===== src/rtl/ifetch_pkg.sv =====
// Shared widths, FSM encodings and helpers for the Tiny86 instruction fetch buffer.
package ifetch_pkg;

  localparam int unsigned FETCH_WORDS = 5;
  localparam int unsigned FETCH_BYTES = 16;
  localparam int unsigned WORD_BITS   = 32;
  localparam int unsigned ADDR_BITS   = 32;
  localparam int unsigned CNT_BITS    = 3;
  localparam int unsigned WIN_BITS    = FETCH_WORDS * WORD_BITS;
  localparam int unsigned INSTR_BITS  = FETCH_BYTES * 8;

  typedef enum logic [1:0] {
    IF_IDLE  = 2'd0,
    IF_ISSUE = 2'd1,
    IF_WAIT  = 2'd2
  } if_state_e;

  function automatic logic [ADDR_BITS-1:0] word_align(input logic [ADDR_BITS-1:0] a);
    return {a[ADDR_BITS-1:2], 2'b00};
  endfunction

endpackage


===== src/rtl/ifetch_window.sv =====
// Selects the 16 instruction bytes starting at byte offset off of the 20-byte window.
module ifetch_window
  import ifetch_pkg::*;
(
  input  logic [WIN_BITS-1:0]   window,
  input  logic [1:0]            off,
  output logic [INSTR_BITS-1:0] bytes
);

  always_comb begin
    bytes = window[INSTR_BITS-1:0];
    case (off)
      2'd1:    bytes = window[INSTR_BITS+7:8];
      2'd2:    bytes = window[INSTR_BITS+15:16];
      2'd3:    bytes = window[INSTR_BITS+23:24];
      default: bytes = window[INSTR_BITS-1:0];
    endcase
  end

endmodule


===== src/rtl/ifetch.sv =====
// Instruction fetch buffer: owns EIP, keeps a 5-word window of instruction memory
// and presents 16 bytes at EIP to decode; sequential targets reuse buffered words.
module ifetch
  import ifetch_pkg::*;
#(
  parameter logic [ADDR_BITS-1:0] RESET_EIP = 32'h0000_1000
) (
  input  logic                  clk,
  input  logic                  rst,
  output logic                  mem_req_valid,
  input  logic                  mem_req_ready,
  output logic [ADDR_BITS-1:0]  mem_req_addr,
  input  logic                  mem_rsp_valid,
  input  logic [WORD_BITS-1:0]  mem_rsp_data,
  output logic                  instr_valid,
  output logic [ADDR_BITS-1:0]  instr_eip,
  output logic [INSTR_BITS-1:0] instr_bytes,
  input  logic                  commit_valid,
  input  logic [ADDR_BITS-1:0]  next_eip
);

  if_state_e             state;
  logic [ADDR_BITS-1:0]  base;
  logic [ADDR_BITS-1:0]  eip;
  logic [CNT_BITS-1:0]   count;
  logic                  drop;
  logic [WORD_BITS-1:0]  wbuf [FETCH_WORDS];

  logic                  pend;
  logic [1:0]            off;
  logic                  rsp_take;
  logic                  rsp_write;
  logic                  commit;
  logic                  reuse;
  logic [ADDR_BITS-1:0]  delta;
  logic [CNT_BITS-1:0]   app_cnt;
  logic [CNT_BITS-1:0]   shift_k;
  logic [WORD_BITS-1:0]  app_buf [FETCH_WORDS];
  logic [WORD_BITS-1:0]  sh_buf  [FETCH_WORDS];
  logic [WIN_BITS-1:0]   window;
  logic [INSTR_BITS-1:0] sel_bytes;

  // Exactly one request is outstanding whenever the engine waits for data.
  assign pend      = (state == IF_WAIT);
  assign off       = eip[1:0];
  assign rsp_take  = pend & mem_rsp_valid;
  assign rsp_write = rsp_take & ~drop;

  assign instr_valid = (6'({count, 2'b00}) >= (6'(off) + 6'(FETCH_BYTES)));
  assign commit      = commit_valid & instr_valid;
  assign delta       = next_eip - base;

  assign mem_req_valid = (state == IF_ISSUE);
  assign mem_req_addr  = base + ADDR_BITS'({count, 2'b00});
  assign instr_eip     = eip;

  // Window after appending this cycle's response word.
  always_comb begin
    app_buf = wbuf;
    app_cnt = count;
    if (rsp_write) begin
      for (int i = 0; i < int'(FETCH_WORDS); i++) begin
        if (CNT_BITS'(i) == count) app_buf[i] = mem_rsp_data;
      end
      app_cnt = count + CNT_BITS'(1);
    end
  end

  assign reuse   = (delta < ADDR_BITS'({app_cnt, 2'b00}));
  assign shift_k = CNT_BITS'(delta[4:2]);

  // Shift the post-append window down by shift_k words on a reuse commit.
  always_comb begin
    sh_buf = app_buf;
    for (int i = 0; i < int'(FETCH_WORDS); i++) begin
      for (int j = 0; j < int'(FETCH_WORDS); j++) begin
        if (j == i + int'(shift_k)) sh_buf[i] = app_buf[j];
      end
    end
  end

  always_comb begin
    window = '0;
    for (int i = 0; i < int'(FETCH_WORDS); i++) begin
      window[i*WORD_BITS +: WORD_BITS] = wbuf[i];
    end
  end

  ifetch_window u_window (
    .window (window),
    .off    (off),
    .bytes  (sel_bytes)
  );

  assign instr_bytes = instr_valid ? sel_bytes : '0;

  always_ff @(posedge clk) begin
    if (rst) begin
      state <= IF_IDLE;
      base  <= word_align(RESET_EIP);
      eip   <= RESET_EIP;
      count <= '0;
      drop  <= 1'b0;
      for (int i = 0; i < int'(FETCH_WORDS); i++) wbuf[i] <= '0;
    end else begin
      unique case (state)
        IF_IDLE:  if (count < CNT_BITS'(FETCH_WORDS)) state <= IF_ISSUE;
        IF_ISSUE: if (mem_req_ready) state <= IF_WAIT;
        IF_WAIT:  if (mem_rsp_valid) state <= IF_IDLE;
        default:  state <= IF_IDLE;
      endcase

      if (commit && !reuse) begin
        // Flush: any response still to come for the old window must be discarded,
        // including a request that the memory accepts in this very cycle.
        base  <= word_align(next_eip);
        eip   <= next_eip;
        count <= '0;
        drop  <= (pend && !mem_rsp_valid) || ((state == IF_ISSUE) && mem_req_ready);
      end else if (commit) begin
        base  <= base + ADDR_BITS'({shift_k, 2'b00});
        eip   <= next_eip;
        count <= app_cnt - shift_k;
        wbuf  <= sh_buf;
        if (rsp_take) drop <= 1'b0;
      end else begin
        count <= app_cnt;
        wbuf  <= app_buf;
        if (rsp_take) drop <= 1'b0;
      end
    end
  end

endmodule


===== config.mk =====
export PLATFORM = asap7
export DESIGN_NAME = ifetch
export DESIGN_NICKNAME = d
export VERILOG_FILES = /design/src/rtl/ifetch_pkg.sv /design/src/rtl/ifetch_window.sv /design/src/rtl/ifetch.sv
export SDC_FILE = /design/constraint.sdc
export NUM_CORES = 1
export LEC_CHECK = 0
export ABC_AREA = 1
export BUFFER_PORTS_ARGS = -buffer_cell BUFx2_ASAP7_75t_R
export CORE_UTILIZATION = 40
export CORNER = BC
export CTS_CLUSTER_DIAMETER = 5
export DETAILED_ROUTE_END_ITERATION = 7
export MAX_ROUTING_LAYER = M5
export PLACE_DENSITY = 0.69
export SETUP_SLACK_MARGIN = 5.0
export SYNTH_ARGS = -nofsm -noshare
export SYNTH_HDL_FRONTEND = slang
export SYNTH_SLANG_ARGS = --single-unit

===== constraint.sdc =====
# times in ps, capacitances in fF
create_clock -name clk -period 1010 [get_ports clk]
set_input_delay 50.5 -clock clk [delete_from_list [all_inputs] [get_ports clk]]
set_output_delay 50.5 -clock clk [all_outputs]
set_load 5 [all_outputs]

==> flow_metrics.py, run 1 <==
metrics = {
    "pwr": {
        "power.clock.fraction": 0.583,
        "peak_ir_drop_on_the_vdd_network_mv": 1.49,
        "switching_share": 0.253,
        "powerDensity_mw_per_mm2": 3110,
        "combinationalPowerShare": 0.129,
        "power.switching_mw": 0.301,
        "leakagePower_nw": 265,
        "p_seq_frac": 0.288,
        "power.internal_mw": 0.888,
    },
    "floorplanning": {
        "design.core.area_um2": 874,
        "initial_utilization": 0.406,
        "rows": 109,
        "floorplan.die_area_mm2": 0.00101,
        "chipWidth_um": 31.8,
        "number_of_ports_placed_on_the_die_boundary": 263,
        "die_height_um": 31.8,
    },
    "timing": {
        "max_freq_mhz": 1400,
        "hold_ws_ps": 9.59,
        "timing.slew.headroom": -0.194,
        "setup_repair_after_global_routing_missed_its_margin": "false",
        "slew_viol_final": 104,
        "finalCriticalPeriod_ps": 716,
        "final.setup_skew_ps": 7.22,
        "setup_viol": 0,
        "report.final.hold_viol_count": 0,
        "fin_setup_tns_ps": 0,
        "fin_crit_sh": 0.709,
        "max_slew.worst_pin.slew_ps": 382,
    },
    "critical_path": {
        "path_max_fanout": 65,
        "timing.reg2reg.setup_slack_ps": 294,
        "maximum_single_stage_delay_on_the_critical_path_ps": 135,
        "cp_cell_sequence": "AND2x2, OA21x2, AND2x2, INVx3, NOR2x1, NOR2x1, AO21x1, NAND2x1, AOI21x1",
        "timing.critical_path.required_ps": 1064,
        "crit_end_category": "flip-flop",
        "crit_reg_reg_startpoint": "instr_eip[0]$_SDFFE_PP0P_",
        "timing.critical_path.arrival_ps": 770,
        "ws_path_type": "flip-flop to flip-flop",
        "critPathSlowestCell": "NOR2x1",
        "critical_path.startpoint_type": "flip-flop",
        "reg2regPathDepth": 9,
        "timing.rr.end": "wbuf[89]$_SDFFE_PP0N_",
    },
    "cts": {
        "clk_transition_reported_paths_ps": 8,
        "tritoncts": "done",
        "numCtsBuffers": 44,
        "cts-root-buf": "BUFx8",
        "tritoncts_num_sinks": 225,
        "post_cts_resize_count": 0,
        "number_of_buffers_on_the_longest_clock_path": 3,
        "clkLatencyLatePin_ps": 73,
        "htreeDepth": 2,
    },
    "finish": {
        "layout-drive-gt1-share": 0.259,
        "layout_commonest_cell": "NOR2x1",
        "insertedDiodeCount": 0,
        "area.growth.synth_to_final_pct": 8.01,
        "design.final.nets": 3442,
        "post_route_insts_no_fill": 3675,
        "mostFrequentLayoutCells": "469 x NOR2x1, 380 x INVx1, 357 x NAND2x1",
    },
    "synthesis": {
        "ys_async_sr_fraction": 0,
        "synth_seq_area_share": 0.185,
        "postSynthAreaPerCell_um2": 0.107,
        "synth_largest_type_area_fraction": 0.185,
        "dominantRegCellSynth": "DFFHQNx1",
        "synth.ff_latch_count": 225,
        "post_synthesis_cells": 3301,
        "yosysWarnings": 1,
        "yosys.area.top_type": "DFFHQNx1",
        "synthesis.area_um2": 355,
        "ys_types": 38,
        "synth_top_cells_by_area": "DFFHQNx1 19%, NOR2x1 12%, AO22x1 9.5%, NAND2x1 8.9%, OA21x2 8.1%",
    },
    "job": {
        "drv_cap": 0,
    },
    "route": {
        "detail_route.wl_per_cell_um": 3.00,
        "dr.pass1.iters": 7,
        "route.antenna.remaining_nets": 0,
        "detailroute.via_count": 29981,
        "viasPerCell": 8.16,
        "initialDrtViolationCount": 671,
        "finalWirelength_um": 11000,
        "detail_route.drc_violations": 0,
    },
    "grt": {
        "grt_first_pass_wirelength_um": 15700,
        "pin_count_of_the_biggest_net_entering_global_routing": 99,
        "track_usage": 0.164,
        "grt_overflow": 0,
        "via_count_of_the_first_global_routing_pass": 26220,
    },
    "outcome": {
        "outcome": "complete, but fails checks",
        "failed_checks": "max-slew violations",
    },
    "place": {
        "dp.final_hpwl_um": 7970,
        "port_buffers": 260,
        "place.gp.congestion": 0.723,
        "placedCellCount": 3590,
    },
    "worst_hold_path": {
        "cells_on_worst_hold_path": 3,
        "hold_path_class": "input pin to flip-flop",
        "min_from": "next_eip[0]",
        "worstHoldEndpoint": "instr_eip[0]$_SDFFE_PP0P_",
    },
}
[repair_timing]
action                                  CTS  global route
hold buffers                              6             0
endpoints found under the setup margin    0             0
setup buffers                             0             0
endpoints found under the hold margin     6             0
[worst max path at each step]
| stage | startpoint | end | depth (start not counted) |
|---|---|---|---|
| 6_report | instr_eip[0]$_SDFFE_PP0P_ | wbuf[89]$_SDFFE_PP0N_ | 9 |
| 5_1_grt | instr_eip[1]$_SDFFE_PP0P_ | wbuf[89]$_SDFFE_PP0N_ | 9 |
| 4_1_cts | instr_eip[1]$_SDFFE_PP0P_ | wbuf[84]$_SDFFE_PP0N_ | 9 |
| 3_5_place_dp | instr_eip[1]$_SDFFE_PP0P_ | wbuf[84]$_SDFFE_PP0N_ | 9 |
| 3_3_place_gp | instr_eip[1]$_SDFFE_PP0P_ | wbuf[67]$_SDFFE_PP0N_ | 9 |
| 2_1_floorplan | count[1]$_SDFF_PP0_ | mem_req_addr[30] | 16 |
[through the flow]
stage                     power (mW)  area (um^2)  utilization  setup slack [ps]
after CTS                       1.19          383        0.438               314
after detailed placement       0.502          364        0.416               319
after global routing            1.21          383        0.438               277
final                           1.19          383        0.438               294
after floorplan                0.474          355            -               594
after global placement         0.501          364        0.416               329
[power groups by stage]
stage | Clock, mW | Combinational (mW) | Sequential [mW]
floorplan | 0 | 0.124 | 0.350
global placement | 0 | 0.150 | 0.351
detailed placement | 0 | 0.151 | 0.351
CTS | 0.693 | 0.152 | 0.343
global route | 0.709 | 0.158 | 0.342
finish | 0.693 | 0.153 | 0.343
[cell type report]
class	instances	area [um^2]
inverters	389	17.2
repair buffers	294	22.4
flip-flops and latches	225	65.6
clock inverters	12	1.02
well taps	273	7.96
multi-input cells	2414	251
fillers	4616	491
clock buffers	66	17.4
tie cells	2	0.0875
[cell families (layout without fill, tap and decap cells)]
family,after synthesis,after routing,share of synthesized area
buf+inv,661,761,0.107
simple gates,961,961,0.242
compound gates,1359,1359,0.423
other cells,1,2,0.000123
flops,225,225,0.185
fa+ha+maj,4,4,0.00210
xor+xnor,90,90,0.0408
[state kept, by name, summed over array words and instances, names as in the netlist]
signal and count:
base 30, count 3, drop 1, instr_eip 29
state 2, wbuf 160
[cell usage after synthesis, types with 2 or more instances]
library cell and n:
AND2x2 50, AND3x1 25, AND5x1 3, AO21x1 328, AO22x1 258, AO32x1 31
AOI211x1 7, AOI21x1 167, BUFx2 236, BUFx3 25, BUFx4f 4, BUFx5 2
BUFx6f 4, DFFHQNx1 225, FAx1 3, INVx1 384, INVx2 5, NAND2x1 359
NAND3x1 12, NOR2x1 473, NOR2x2 8, NOR3x1 2, OA211x2 37, OA21x2 282
OAI21x1 224, OAI22x1 24, OR2x2 21, OR4x1 5, XNOR2x1 3, XNOR2x2 28
XOR2x2 59
[per-layer routing]
metal  GRT usage  vias up  share of wire  routed length, um
M5        0.0295        0          0.035                389
M2         0.275    16291           0.34               3720
M4        0.0471      246           0.14               1540
M7             -        -              0                  0
M1             -    11207              -                  -
M3         0.260     2237           0.49               5360
M6             -        0              0                  0
[critical path: cells and delay by family (launching register included)]
kind | cells | cell delay [ps]
AND/OR/NAND/NOR | 5 | 391
flip-flops | 1 | 51
buffers and inverters | 1 | 93
AO/OA/AOI/OAI | 3 | 106
Power figures use the tool's default switching activity.
==> inputs of run 2 (changes only) <==
==> constraint.sdc (replaced) <==
# times in ps, capacitances in fF
create_clock -name clk -period 680 [get_ports clk]
set_input_delay 34 -clock clk [delete_from_list [all_inputs] [get_ports clk]]
set_output_delay 34 -clock clk [all_outputs]
set_load 5 [all_outputs]
==> run 2 against run 1 <==
Net effect:
- the flow still finishes with violations (max-slew violations)
- final area increased by 1.3%
- total power up 48%
- critical path depth up 8
- first-iteration DRC count up 12%
- global-route usage barely moved
- worst hold slack got worse by 4.7 ps
- routed wire length decreased by 0.64%
- flip-flop and latch count unchanged
- sequential share of layout area down 0.21 points
- setup slack got worse by 140 ps
- critical path type is now flip-flop to output pin
==> flow_metrics.py, run 2 (same netlist as run 1, synthesis figures left out) <==
metrics = {
    "cts": {
        "clk_transition_reported_paths_ps": 9,
        "hold_buffers": 28,
        "numCtsBuffers": 43,
        "clkLatencyLatePin_ps": 76,
        "tritoncts_num_sinks": 225,
        "tritoncts": "done",
        "post-cts-setup-buffer-count": 0,
        "htreeDepth": 2,
        "cts-root-buf": "BUFx8",
        "post_cts_resize_count": 0,
        "number_of_buffers_on_the_longest_clock_path": 3,
    },
    "timing": {
        "timing.slew.headroom": -0.148,
        "fin_setup_tns_ps": 0,
        "setup_viol": 0,
        "hold_ws_ps": 4.94,
        "final.setup_skew_ps": 8.90,
        "max_slew.worst_pin.slew_ps": 367,
        "report.final.hold_viol_count": 0,
        "fin_crit_sh": 0.781,
        "max_freq_mhz": 1880,
        "slew_viol_final": 28,
        "setup_repair_after_global_routing_missed_its_margin": "false",
        "finalCriticalPeriod_ps": 531,
    },
    "finish": {
        "mostFrequentLayoutCells": "469 x NOR2x1, 380 x INVx1, 357 x NAND2x1",
        "design.final.nets": 3483,
        "area.growth.synth_to_final_pct": 9.37,
        "layout_commonest_cell": "NOR2x1",
        "layout.filler_cells": 4590,
        "layout-drive-gt1-share": 0.268,
        "number_of_flip_flops_under_the_largest_register_name": 160,
        "top_register": "wbuf",
        "insertedDiodeCount": 0,
        "post_route_insts_no_fill": 3717,
        "postLayoutCellArea_um2": 388,
    },
    "critical_path": {
        "timing.reg2reg.setup_slack_ps": 199,
        "reg2regPathDepth": 14,
        "critPathSlowestCell": "DFFHQNx1",
        "timing.rr.end": "wbuf[148]$_SDFFE_PP0N_",
        "timing.critical_path.arrival_ps": 497,
        "ws_path_type": "flip-flop to output pin",
        "critical_path.startpoint_type": "flip-flop",
        "crit_end_category": "output pin",
        "crit_reg_reg_startpoint": "base[2]$_SDFFE_PP0P_",
        "cell_family_with_the_largest_share_of_critical_path_delay": "simple AND/OR/NAND/NOR gates",
        "maximum_single_stage_delay_on_the_critical_path_ps": 56,
        "timing.critical_path.required_ps": 646,
        "critical-path-top-cell-by-count": "NOR2x1",
        "cp_cell_sequence": "NOR2x1, FAx1, INVx1, FAx1, NOR2x1, AND3x1, AND3x1, NAND2x1, NOR2x1, AND3x1, NAND2x1, NOR2x1, NAND2x1, NOR2x1, AND3x1, XOR2x2, BUFx2",
        "path_max_fanout": 8,
        "cp_num_buf_inv": 2,
    },
    "route": {
        "detail_route.wl_per_cell_um": 2.94,
        "route.antenna.remaining_nets": 0,
        "initialDrtViolationCount": 751,
        "dr.pass1.iters": 4,
        "detailroute.via_count": 30398,
        "viasPerCell": 8.18,
        "finalWirelength_um": 10900,
        "detail_route.drc_violations": 0,
    },
    "worst_hold_path": {
        "min_from": "next_eip[31]",
        "cells_on_worst_hold_path": 4,
        "worstHoldEndpoint": "base[31]$_SDFFE_PP0P_",
        "hold_path_class": "input pin to flip-flop",
    },
    "pwr": {
        "switching_share": 0.272,
        "power.internal_mw": 1.28,
        "power.switching_mw": 0.478,
        "p_seq_frac": 0.289,
        "power.clock.fraction": 0.581,
        "combinationalPowerShare": 0.130,
        "leakagePower_nw": 269,
        "powerDensity_mw_per_mm2": 4540,
        "peak_ir_drop_on_the_vdd_network_mv": 2.71,
        "fin_total_pwr_mw": 1.76,
    },
    "grt": {
        "grt_first_pass_wirelength_um": 15700,
        "track_usage": 0.164,
        "grt_overflow": 0,
        "via_count_of_the_first_global_routing_pass": 26502,
        "pin_count_of_the_biggest_net_entering_global_routing": 93,
    },
    "job": {
        "drv_cap": 0,
    },
    "place": {
        "port_buffers": 260,
        "place.gp.congestion": 0.697,
        "dp.final_hpwl_um": 7990,
        "placedCellCount": 3611,
        "placed_cell_area_um2": 366,
    },
    "floorplanning": {
        "design.core.area_um2": 874,
        "floorplan.die_area_mm2": 0.00101,
        "die_height_um": 31.8,
        "initial_utilization": 0.406,
        "chipWidth_um": 31.8,
        "number_of_ports_placed_on_the_die_boundary": 263,
        "rows": 109,
    },
    "outcome": {
        "outcome": "complete, but fails checks",
        "failed_checks": "max-slew violations",
    },
}
## run 2: layout make-up
type | count | area, um^2 | area share
multi-input cells | 2414 | 251 | 0.648
flip-flops and latches | 225 | 65.6 | 0.169
repair buffers | 336 | 26.2 | 0.0676
inverters | 389 | 17.2 | 0.0443
clock buffers | 55 | 15.7 | 0.0405
well taps | 273 | 7.96 | 0.0205
clock inverters | 23 | 3.70 | 0.00955
tie cells | 2 | 0.0875 | 0.000226
## run 2: through the flow
step / utilization / worst slack (ps)
floorplan: - / 281
detailed placement: 0.419 / 219
finish: 0.444 / 149
global placement: 0.419 / 220
global route: 0.444 / 127
CTS: 0.444 / 146
## run 2: how the worst max path moves through the flow
stage | from | endpoint | slack [ps] | cells after the start
after CTS | count[0]$_SDFF_PP0_ | mem_req_addr[30] | 146 | 17
after global placement | base[2]$_SDFFE_PP0P_ | wbuf[132]$_SDFFE_PP0N_ | 220 | 14
after detailed placement | base[2]$_SDFFE_PP0P_ | wbuf[132]$_SDFFE_PP0N_ | 219 | 14
final | count[0]$_SDFF_PP0_ | mem_req_addr[30] | 149 | 17
after global routing | count[0]$_SDFF_PP0_ | mem_req_addr[30] | 127 | 17
after floorplan | count[1]$_SDFF_PP0_ | mem_req_addr[30] | 281 | 16
## run 2: metal layers
layer	routed length [um]	global-route usage	share of wire	vias to the layer above
M1	-	-	-	11287
M2	3860	0.289	0.35	16637
M3	5370	0.262	0.49	2247
M4	1370	0.0303	0.13	227
M5	348	0.0269	0.032	0
M6	0	-	0	0
M7	0	-	0	-
## run 2: worst min-delay path: cells and delay by family
family	cells	cell delay [ps]
AND/OR/NAND/NOR	1	14
AO/OA/AOI/OAI	1	17
buffers and inverters	2	24
## run 2: power by group through the flow
stage | Sequential, mW | Combinational, mW | Clock (mW)
after floorplan | 0.520 | 0.183 | 0
after global placement | 0.521 | 0.222 | 0
after detailed placement | 0.521 | 0.222 | 0
after CTS | 0.509 | 0.226 | 1.02
after global routing | 0.508 | 0.236 | 1.05
final | 0.508 | 0.229 | 1.02
==> inputs of run 3 (changes only) <==
--- a/config.mk
+++ b/config.mk
@@ -5,14 +5,14 @@
 export SDC_FILE = /design/constraint.sdc
 export NUM_CORES = 1
 export LEC_CHECK = 0
-export ABC_AREA = 1
+export ABC_AREA = 0
 export BUFFER_PORTS_ARGS = -buffer_cell BUFx2_ASAP7_75t_R
 export CORE_UTILIZATION = 40
 export CORNER = BC
 export CTS_CLUSTER_DIAMETER = 5
 export DETAILED_ROUTE_END_ITERATION = 7
 export MAX_ROUTING_LAYER = M5
-export PLACE_DENSITY = 0.69
+export PLACE_DENSITY = 0.72
 export SETUP_SLACK_MARGIN = 5.0
 export SYNTH_ARGS = -nofsm -noshare
 export SYNTH_HDL_FRONTEND = slang
==> constraint.sdc (replaced) <==
# times in ps, capacitances in fF
create_clock -name clk -period 450 [get_ports clk]
set_input_delay 22.5 -clock clk [delete_from_list [all_inputs] [get_ports clk]]
set_output_delay 22.5 -clock clk [all_outputs]
set_load 5 [all_outputs]
==> run 3 against run 2 <==
Net effect:
- the flow finishes with violations (max-slew violations, negative setup slack)
- flip-flop and latch count did not move
- combinational power is 47% higher
- total power rose by 57%
- global-route usage up 1.6 points
- die area up 2.1%
- final area increased by 5.4%
- first-iteration DRC count is 50% higher
- sequential share of layout area decreased by 0.85 points
- clock skew increased by 3.0 ps
- routed wire length increased by 14%
- critical path depth shrank 2
- area after synthesis increased by 2.2%
==> flow_metrics.py, run 3 <==
metrics = {
    "outcome": {
        "outcome": "complete, but fails checks",
        "failed_checks": "max-slew violations, negative setup slack",
    },
    "critical_path": {
        "timing.critical_path.required_ps": 428,
        "ws_path_type": "flip-flop to output pin",
        "timing.critical_path.arrival_ps": 462,
        "crit_reg_reg_startpoint": "base[17]$_SDFFE_PP0P_",
        "critical_path.startpoint_type": "flip-flop",
        "path_max_fanout": 3,
        "crit_path_end": "mem_req_addr[31]",
        "reg2regPathDepth": 11,
        "timing.rr.end": "wbuf[132]$_SDFFE_PP0N_",
        "crit_end_category": "output pin",
        "timing.reg2reg.setup_slack_ps": 14,
        "worstSetupStartpoint": "base[3]$_SDFFE_PP0P_",
    },
    "route": {
        "initialDrtViolationCount": 1125,
        "m4RoutedLength_um": 1840,
        "drt-m2-wl_um": 3990,
        "detailroute.via_count": 34466,
        "routed-wl-m3_um": 6220,
        "route.antenna.remaining_nets": 0,
        "detail_route.wl_per_cell_um": 3.34,
        "dr.pass1.iters": 5,
        "viasPerCell": 9.22,
        "detail_route.drc_violations": 0,
        "finalWirelength_um": 12500,
    },
    "floorplanning": {
        "rows": 111,
        "die_height_um": 32.1,
        "design.core.area_um2": 900,
        "floorplan.die_area_mm2": 0.00103,
        "initial_utilization": 0.403,
        "chipWidth_um": 32.1,
        "number_of_ports_placed_on_the_die_boundary": 263,
    },
    "timing": {
        "hold_ws_ps": 6.60,
        "fin_setup_tns_ps": -340,
        "timing.slew.headroom": -0.277,
        "fin_ws_ps": -34.9,
        "slew_viol_final": 141,
        "max_slew.worst_pin.slew_ps": 409,
        "final.setup_skew_ps": 11.9,
        "fin_crit_sh": 1.08,
        "setup_viol": 26,
        "report.final.hold_viol_count": 0,
        "setup_repair_after_global_routing_missed_its_margin": "true",
        "max_freq_mhz": 2060,
        "finalCriticalPeriod_ps": 485,
    },
    "worst_hold_path": {
        "hold_path_class": "input pin to flip-flop",
        "min_from": "mem_rsp_data[13]",
    },
    "finish": {
        "layout.filler_cells": 4595,
        "final_util": 0.454,
        "post_route_insts_no_fill": 3739,
        "insertedDiodeCount": 0,
        "top_register": "wbuf",
        "number_of_flip_flops_under_the_largest_register_name": 160,
        "area.growth.synth_to_final_pct": 12.8,
        "area_occupied_by_multi_input_gates_um2": 260,
        "layout-drive-gt1-share": 0.521,
        "layout.area.seq_um2": 65.7,
        "design.final.nets": 3498,
        "mostFrequentLayoutCells": "554 x OA211x2, 443 x BUFx2, 277 x AO21x1",
        "layout_commonest_cell": "OA211x2",
        "postLayoutCellArea_um2": 409,
    },
    "cts": {
        "clkLatencyLatePin_ps": 79,
        "htreeDepth": 2,
        "cts-root-buf": "BUFx8",
        "numCtsBuffers": 43,
        "number_of_buffers_on_the_longest_clock_path": 3,
        "clk_transition_reported_paths_ps": 9,
        "tritoncts_num_sinks": 225,
        "tritoncts": "done",
    },
    "pwr": {
        "peak_ir_drop_on_the_vdd_network_mv": 4.04,
        "powerDensity_mw_per_mm2": 6780,
        "leakagePower_nw": 310,
        "fin_total_pwr_mw": 2.77,
    },
    "synthesis": {
        "post_synthesis_cells": 3193,
        "synth_commonest_cells": "554 x OA211x2, 327 x BUFx2, 278 x AO21x1",
        "ys_types": 41,
        "synth_largest_type_area_fraction": 0.181,
        "yosys.area.top_type": "DFFHQNx1",
        "synth_top_cells_by_area": "DFFHQNx1 18%, OA211x2 18%, OA21x2 7.3%, AO21x1 6.7%, BUFx2 6.6%",
        "synth.ff_latch_count": 225,
        "yosysWarnings": 1,
        "postSynthAreaPerCell_um2": 0.113,
        "synth_most_common_cell": "OA211x2",
        "synth_seq_area_share": 0.181,
        "ys_async_sr_fraction": 0,
        "dominantRegCellSynth": "DFFHQNx1",
        "synthesis.area_um2": 362,
    },
    "place": {
        "port_buffers": 260,
        "placedCellCount": 3459,
        "placed_cell_area_um2": 373,
        "dp.final_hpwl_um": 8850,
        "place.gp.congestion": 0.714,
        "post-place-ws_ps": 5.29,
    },
    "grt": {
        "via_count_of_the_first_global_routing_pass": 29453,
        "track_usage": 0.180,
        "pin_count_of_the_biggest_net_entering_global_routing": 147,
        "grt_first_pass_wirelength_um": 17900,
        "grt_overflow": 0,
    },
    "job": {
        "drv_cap": 0,
    },
}
## run 3: per-layer routing
layer  share of wire  vias to the layer above  GRT usage
M1                 -                    12270          -
M2              0.32                    18609      0.307
M3              0.50                     3207      0.293
M4              0.15                      380     0.0397
M5             0.034                        0     0.0288
M6                 0                        0          -
M7                 0                        -          -
## run 3: worst max-delay path, cell delays in order, from the launching register on
cell	delay, ps
DFFHQNx2	43
INVx2	11
FAx1	15
INVx1	14
FAx1	18
OR5x1	35
OR4x1	29
OR3x2	26
OR5x1	32
OR4x1	30
OR4x1	27
OR2x2	19
OR3x2	27
OR2x2	19
XOR2x2	25
BUFx6f	14
## run 3: what timing repair did
action / CTS / global route
pin swaps: 12 / 9
setup buffers: 10 / 2
gates resized for setup: 18 / 4
endpoints found under the setup margin: 7 / 9
hold endpoints to repair: 127 / 0
hold buffers: 188 / 0
## run 3: cells by family after synthesis
group	Yosys count	synth area share
adders and majority gates	9	0.00386
other	1	0.000121
and+or+nand+nor	796	0.200
xor gates and xnor gates	81	0.0359
DFF	225	0.181
AOI/OAI and AO/OA	1500	0.477
buffers and inverters	581	0.102
## run 3: how the worst min path moves through the flow
stage / endpoint / slack, ps / cells past startpoint
floorplan: base[17]$_SDFFE_PP0P_ / 27 / 1
global placement: instr_eip[15]$_SDFFE_PP0P_ / 36 / 1
detailed placement: instr_eip[23]$_SDFFE_PP0P_ / 36 / 1
CTS: wbuf[137]$_SDFFE_PP0N_ / 0.07 / 4
global route: base[3]$_SDFFE_PP0P_ / 3 / 4
finish: wbuf[141]$_SDFFE_PP0N_ / 7 / 4
## run 3: cell type report
| cell class | instances | share of cell area |
|---|---|---|
| tie | 2 | 0.000214 |
| clock buffer | 60 | 0.0415 |
| timing repair buffer | 550 | 0.108 |
| clock inverter | 20 | 0.00899 |
| tap | 278 | 0.0198 |
| sequential | 225 | 0.161 |
| inverter | 218 | 0.0235 |
| multi-input combinational | 2386 | 0.637 |
## run 3: power by group
part | leakage (nW) | internal [mW] | switching (mW)
combinational | 253 | 0.159 | 0.176
sequential | 37.3 | 0.763 | 0.00385
clock | 19.2 | 1.12 | 0.546
